**src/rtl/seg_scan_decoder_if.sv**
```systemverilog
// Scan-bus pins plus the decoded frame outputs of the seven-segment receiver.
// The master drives seg/ans and consumes the frame. The slave is the decoder.
interface seg_scan_decoder_if;
    logic [6:0]  seg;
    logic [3:0]  ans;
    logic [15:0] digits;
    logic        frame_valid;
    logic        seg_err;
    logic        link_lost;

    modport master (
        output seg,
        output ans,
        input  digits,
        input  frame_valid,
        input  seg_err,
        input  link_lost
    );

    modport slave (
        input  seg,
        input  ans,
        output digits,
        output frame_valid,
        output seg_err,
        output link_lost
    );
endinterface

```
**src/rtl/seg_scan_decoder.sv**
```systemverilog
// Seven-segment scan receiver: deglitches digit dwells, decodes them, and publishes 4-digit frames.
// Capture lands STABLE_CYC cycles after a dwell appears at the pins and the frame one cycle later; no backpressure.
module seg_scan_decoder #(
    parameter int STABLE_CYC = 16,
    parameter int TIMEOUT    = 1_000_000
) (
    input  logic              clk,
    input  logic              reset,
    seg_scan_decoder_if.slave bus
);
    localparam int CW = $clog2(STABLE_CYC + 1);
    localparam int TW = $clog2(TIMEOUT + 1);
    localparam logic [CW-1:0] STAB_MAX = CW'(STABLE_CYC);
    localparam logic [TW-1:0] TMO_MAX  = TW'(TIMEOUT);

    logic [6:0]    seg_r;
    logic [6:0]    seg_p;
    logic [3:0]    ans_r;
    logic [3:0]    ans_p;
    logic [CW-1:0] stab_cnt;
    logic [TW-1:0] tmo_cnt;
    logic [3:0]    seen;
    logic          err_acc;
    logic [3:0]    shadow [4];
    logic [15:0]   digits_q;
    logic          frame_valid_q;
    logic          seg_err_q;
    logic          link_lost_q;

    logic [3:0]    ans_act;
    logic [6:0]    seg_act;
    logic          ans_ok;
    logic [1:0]    pos;
    logic          same;
    logic          capture;
    logic          commit;
    logic [3:0]    code;
    logic          invalid;

    always_comb begin
        ans_act = ~ans_r;
        ans_ok  = 1'b0;
        pos     = 2'd0;
        case (ans_act)
            4'b0001: begin ans_ok = 1'b1; pos = 2'd0; end
            4'b0010: begin ans_ok = 1'b1; pos = 2'd1; end
            4'b0100: begin ans_ok = 1'b1; pos = 2'd2; end
            4'b1000: begin ans_ok = 1'b1; pos = 2'd3; end
            default: begin ans_ok = 1'b0; pos = 2'd0; end
        endcase
    end

    // Active-high segment set, bit 0 = a ... bit 6 = g; exact matches only.
    always_comb begin
        seg_act = ~seg_r;
        code    = 4'hF;
        invalid = 1'b0;
        case (seg_act)
            7'h3F:   code = 4'h0;
            7'h06:   code = 4'h1;
            7'h5B:   code = 4'h2;
            7'h4F:   code = 4'h3;
            7'h66:   code = 4'h4;
            7'h6D:   code = 4'h5;
            7'h7D:   code = 4'h6;
            7'h07:   code = 4'h7;
            7'h7F:   code = 4'h8;
            7'h6F:   code = 4'h9;
            7'h00:   code = 4'hA;
            default: begin code = 4'hF; invalid = 1'b1; end
        endcase
    end

    assign same    = (seg_r == seg_p) && (ans_r == ans_p);
    assign capture = ans_ok && same && (stab_cnt == STAB_MAX - CW'(1));
    assign commit  = (seen == 4'hF);

    always_ff @(posedge clk) begin
        if (!reset) begin
            seg_r         <= 7'h7F;
            seg_p         <= 7'h7F;
            ans_r         <= 4'hF;
            ans_p         <= 4'hF;
            stab_cnt      <= '0;
            tmo_cnt       <= '0;
            seen          <= 4'h0;
            err_acc       <= 1'b0;
            for (int i = 0; i < 4; i++) shadow[i] <= 4'hA;
            digits_q      <= 16'hAAAA;
            frame_valid_q <= 1'b0;
            seg_err_q     <= 1'b0;
            link_lost_q   <= 1'b0;
        end else begin
            seg_r <= bus.seg;
            ans_r <= bus.ans;
            seg_p <= seg_r;
            ans_p <= ans_r;

            // stab_cnt is the length of the current run of identical, single-anode samples.
            if (!ans_ok)
                stab_cnt <= '0;
            else if (!same)
                stab_cnt <= CW'(1);
            else if (stab_cnt != STAB_MAX)
                stab_cnt <= stab_cnt + CW'(1);

            if (capture)
                shadow[pos] <= code;

            frame_valid_q <= commit;
            if (commit) begin
                digits_q  <= {shadow[3], shadow[2], shadow[1], shadow[0]};
                seg_err_q <= err_acc;
                seen      <= 4'h0;
                err_acc   <= 1'b0;
            end else if (capture) begin
                seen[pos] <= 1'b1;
                err_acc   <= err_acc | invalid;
            end

            if (commit) begin
                tmo_cnt     <= '0;
                link_lost_q <= 1'b0;
            end else begin
                if (tmo_cnt != TMO_MAX)
                    tmo_cnt <= tmo_cnt + TW'(1);
                if (tmo_cnt >= TMO_MAX - TW'(1))
                    link_lost_q <= 1'b1;
            end
        end
    end

    assign bus.digits      = digits_q;
    assign bus.frame_valid = frame_valid_q;
    assign bus.seg_err     = seg_err_q;
    assign bus.link_lost   = link_lost_q;
endmodule

```
**src/flat_wrapper.sv**
```systemverilog
// flat-port wrapper written by rule: the top's interface ports become plain ports
module seg_scan_decoder_flat 
#(
    parameter int STABLE_CYC = 16,
    parameter int TIMEOUT    = 1_000_000
)
  (clk, reset, bus_seg, bus_ans, bus_digits, bus_frame_valid, bus_seg_err, bus_link_lost);
  seg_scan_decoder_if bus_i ();
  input  logic clk;
  input  logic reset;
  input wire logic [$bits(bus_i.seg)-1:0] bus_seg;
  input wire logic [$bits(bus_i.ans)-1:0] bus_ans;
  output wire logic [$bits(bus_i.digits)-1:0] bus_digits;
  output wire logic [$bits(bus_i.frame_valid)-1:0] bus_frame_valid;
  output wire logic [$bits(bus_i.seg_err)-1:0] bus_seg_err;
  output wire logic [$bits(bus_i.link_lost)-1:0] bus_link_lost;
  assign bus_i.seg = bus_seg;
  assign bus_i.ans = bus_ans;
  assign bus_digits = bus_i.digits;
  assign bus_frame_valid = bus_i.frame_valid;
  assign bus_seg_err = bus_i.seg_err;
  assign bus_link_lost = bus_i.link_lost;
  seg_scan_decoder #(.STABLE_CYC(STABLE_CYC), .TIMEOUT(TIMEOUT)) u_core (.clk(clk), .reset(reset), .bus(bus_i));
endmodule
```
**config.mk**
```make
export PLATFORM = asap7
export DESIGN_NAME = seg_scan_decoder_flat
export DESIGN_NICKNAME = d
export VERILOG_FILES = /design/src/rtl/seg_scan_decoder_if.sv /design/src/rtl/seg_scan_decoder.sv /design/src/flat_wrapper.sv
export SDC_FILE = /design/constraint.sdc
export NUM_CORES = 1
export LEC_CHECK = 0
export ABC_AREA = 0
export BUFFER_PORTS_ARGS = -buffer_cell BUFx3_ASAP7_75t_R
export CORE_AREA = 1.5 1.5 11.3 21.1
export CORNER = BC
export CTS_CLUSTER_SIZE = 24
export DETAILED_ROUTE_END_ITERATION = 16
export DIE_AREA = 0 0 12.8 22.6
export PLACE_DENSITY = 0.56
export SYNTH_ARGS = -nofsm -noshare
export SYNTH_HDL_FRONTEND = slang
export SYNTH_SLANG_ARGS = --single-unit
```
**constraint.sdc**
```tcl
# times in ps, capacitances in fF
create_clock -name clk -period 320 [get_ports clk]
set_input_delay 16 -clock clk [delete_from_list [all_inputs] [get_ports clk]]
set_output_delay 16 -clock clk [all_outputs]
set_load 1 [all_outputs]
```
==> impl_metrics.ini <==
[route]
drtIter0Drc = 98
drt_wl_total_um = 957
wire_per_inst_um = 1.54
firstDrtPassIters = 2
drt.antenna.violating_nets = 0
vias = 3504
drc_errors = 0
drt-vias-per-instance = 5.62

[pwr]
p_int_uw = 539
ir_worst_vdd_mv = 2.58
p_leak_nw = 41.9
power_density_mw_per_mm2 = 11300
finalPower_uw = 738
seqPwrFrac_pct = 57.4
p_sw_uw = 199
switching_share_pct = 27.0
power_frac_comb_pct = 8.1
power_frac_clock_pct = 34.5

[place]
post-dp-hpwl_um = 719
port-buffer-count = 31
dp_cells = 573
place_ws_ps = 46.7
placed_cell_area_um2 = 60.8
gp_congestion = 0.497

[global_routing]
grt_pass1_wl_um = 1540
grt_pass1_vias = 3561
gr-total-overflow = 0
grt_use_total_pct = 4.13
grt_max_degree = 38

[layout]
stdcell_area_um2 = 65.2
drive_gt1_share_pct = 34.2
final_util_pct = 34.3
instances_no_fill = 623
register_area_um2 = 25.4
syn_to_final_growth_pct = 17.1
antenna-diode-count = 0
multi_input_area_um2 = 26.3
nNetsFinal = 487
nFillCells = 897

[logic_synthesis]
synthDistinctLibCells = 25
synth_area_um2 = 55.7
avgSynthCellArea_um2 = 0.132
synth_area_leader_cell = DFFHQNx1
synth-main-ff-cell = DFFHQNx1
synth_area_leaders = DFFHQNx1 46%, NAND2x1 10%, AND3x1 5.0%
yosys_warnings = 1
synth.top_cells.by_count = 87 x DFFHQNx1, 64 x NAND2x1, 49 x INVx1, 32 x AND3x1, 24 x BUFx2
yosysSeqAreaShare_pct = 45.6
yosysTopAreaCellShare_pct = 45.6
synth_seq_cells = 87
syn-num-nets = 435
netlist_instances = 422
async_reset_ff_share_pct = 0
synth_most_common_cell = DFFHQNx1

[setup_path]
slowest_stage = DFFHQNx1
crit_chain = OR5x1, OR4x1, OR5x1, OR4x1, XOR2x2, AND2x2
crit_arrival_ps = 315
worstSetupEndpointType = register
reg2reg_slack_ps = 47
critPathKind = register to register
critical_path.top_delay_family = simple AND/OR/NAND/NOR gates
critPathMaxFanout = 8
path_buf_inv = 0
worst_path_largest_cell_delay_ps = 53
start_kind = register
required_ps = 363

[sta]
report.final.hold_viol_count = 0
fmax_mhz = 3670
fin_crit_sh_pct = 85.2
layout_setup_ws_ps = 47.2
finalMaxSlewViolations = 0
slew-limit-headroom_pct = 45.2
grt_setup_unrepaired = false
holdWs_ps = 7.85
tightest_slew_ps = 175
finClkSkew_ps = 3.97
setup_viol = 0
fin_crit_ps = 273
finalSetupTns_ps = 0

[clocking]
cts_made_buffers = 9
cts_tree = done
clock_latency_ps = 50
cts.sinks = 87
root_buffer = BUFx4
cts-resized-gates = 0
postCtsSetupBuffers = 0
clk_pin_slew_ps = 22
clock_path_buffers = 2
htree_levels = 3

[floorplanning]
die_h_um = 22.6
core_um2 = 190
dieArea_um2 = 289
row_count = 72
initial_core_util_pct = 29.3
io_pins = 32
die_w_um = 12.8

[run_status]
status = complete, no violations

[run]
drv_cap = 0

[hold_path]
min_path_type = primary input to register
-- routing by layer --
metal	up-vias	part of all wire [%]	GRT usage (%)	wire length, µm
M3	92	59	10.2	566
M6	0	0	0	0
M7	-	0	0	0
M5	0	3.1	1.53	30
M1	1509	-	-	-
M2	1875	33	6.42	316
M4	28	4.5	1.52	43
-- worst reg2reg max path, delay by kind of cell (launching register included) --
kind / cells / stage delay, ps
XOR/XNOR: 1 / 26
AND/OR/NAND/NOR: 5 / 187
flip-flops: 1 / 53
-- path summary, 6_finish.rpt --
kind | startpoint | to | depth (start not counted)
setup / recovery | u_core.tmo_cnt[0] | u_core.tmo_cnt[19] | 6
hold / removal | reset | u_core.ans_p[0] | 3
setup reg to reg | u_core.tmo_cnt[0] | u_core.tmo_cnt[19] | 6
hold reg to reg | u_core.seen[3] | u_core.seen[3] | 1
-- final cells by class --
| type | count | area share, % |
|---|---|---|
| well taps | 144 | 6.44 |
| clock inverters | 6 | 1.32 |
| repair buffers | 66 | 8.10 |
| multi-input cells | 261 | 40.3 |
| clock buffers | 10 | 1.59 |
| inverters | 49 | 3.29 |
| flip-flops and latches | 87 | 38.9 |
-- layout by cell type, fill, tap and decap left out, types with 3 or more instances in the layout --
cell type | synthesis | routed
AO21x1 | 22 | 22
OR5x1 | 3 | 3
INVx1 | 49 | 49
BUFx4 | 0 | 9
AOI21x1 | 5 | 5
OA22x2 | 6 | 6
OA21x2 | 14 | 14
DFFHQNx1 | 87 | 87
OR2x2 | 18 | 18
AND2x2 | 9 | 9
OR4x1 | 15 | 15
OA211x2 | 16 | 16
OR3x1 | 13 | 13
AND5x1 | 3 | 3
NOR2x1 | 3 | 3
OAI21x1 | 8 | 8
XOR2x2 | 6 | 6
XNOR2x2 | 12 | 12
AND3x1 | 32 | 32
NAND2x1 | 64 | 64
BUFx3 | 1 | 32
AND4x1 | 9 | 9
BUFx2 | 24 | 34
-- what timing repair did --
action / CTS / global route
hold buffers: 33 / 1
endpoints found under the hold margin: 22 / 1
setup endpoints to repair: 0 / 0
-- sequential cells by signal, indices dropped and copies added, names as in the netlist --
signal and count:
u_core.seg_p 7, u_core.ans_p 4, u_core.err_acc 1, u_core.bus.link_lost 1, u_core.bus.frame_valid 1, u_core.shadow 16, u_core.stab_cnt 5, u_core.bus.seg_err 1
u_core.tmo_cnt 20, u_core.seg_r 7, u_core.seen 4, u_core.bus.digits 16, u_core.ans_r 4
-- cell families (layout without fill, tap and decap cells) --
group	count (synthesis)	in the layout	share of synthesized area (%)
AOI/OAI and AO/OA	73	73	14.3
xor gates and xnor gates	18	18	5.19
buffers and inverters	74	131	7.15
DFF	87	87	45.6
and+or+nand+nor	170	170	27.8
-- power by group through the flow --
stage	registers, mW	clock network [mW]	logic (mW)
global route	0.425	0.271	0.0624
global placement	0.440	0	0.0503
floorplan	0.432	0	0.0529
CTS	0.424	0.259	0.0595
detailed placement	0.441	0	0.0507
finish	0.424	0.254	0.0595
Note: power is estimated with default switching activity, not from simulation.
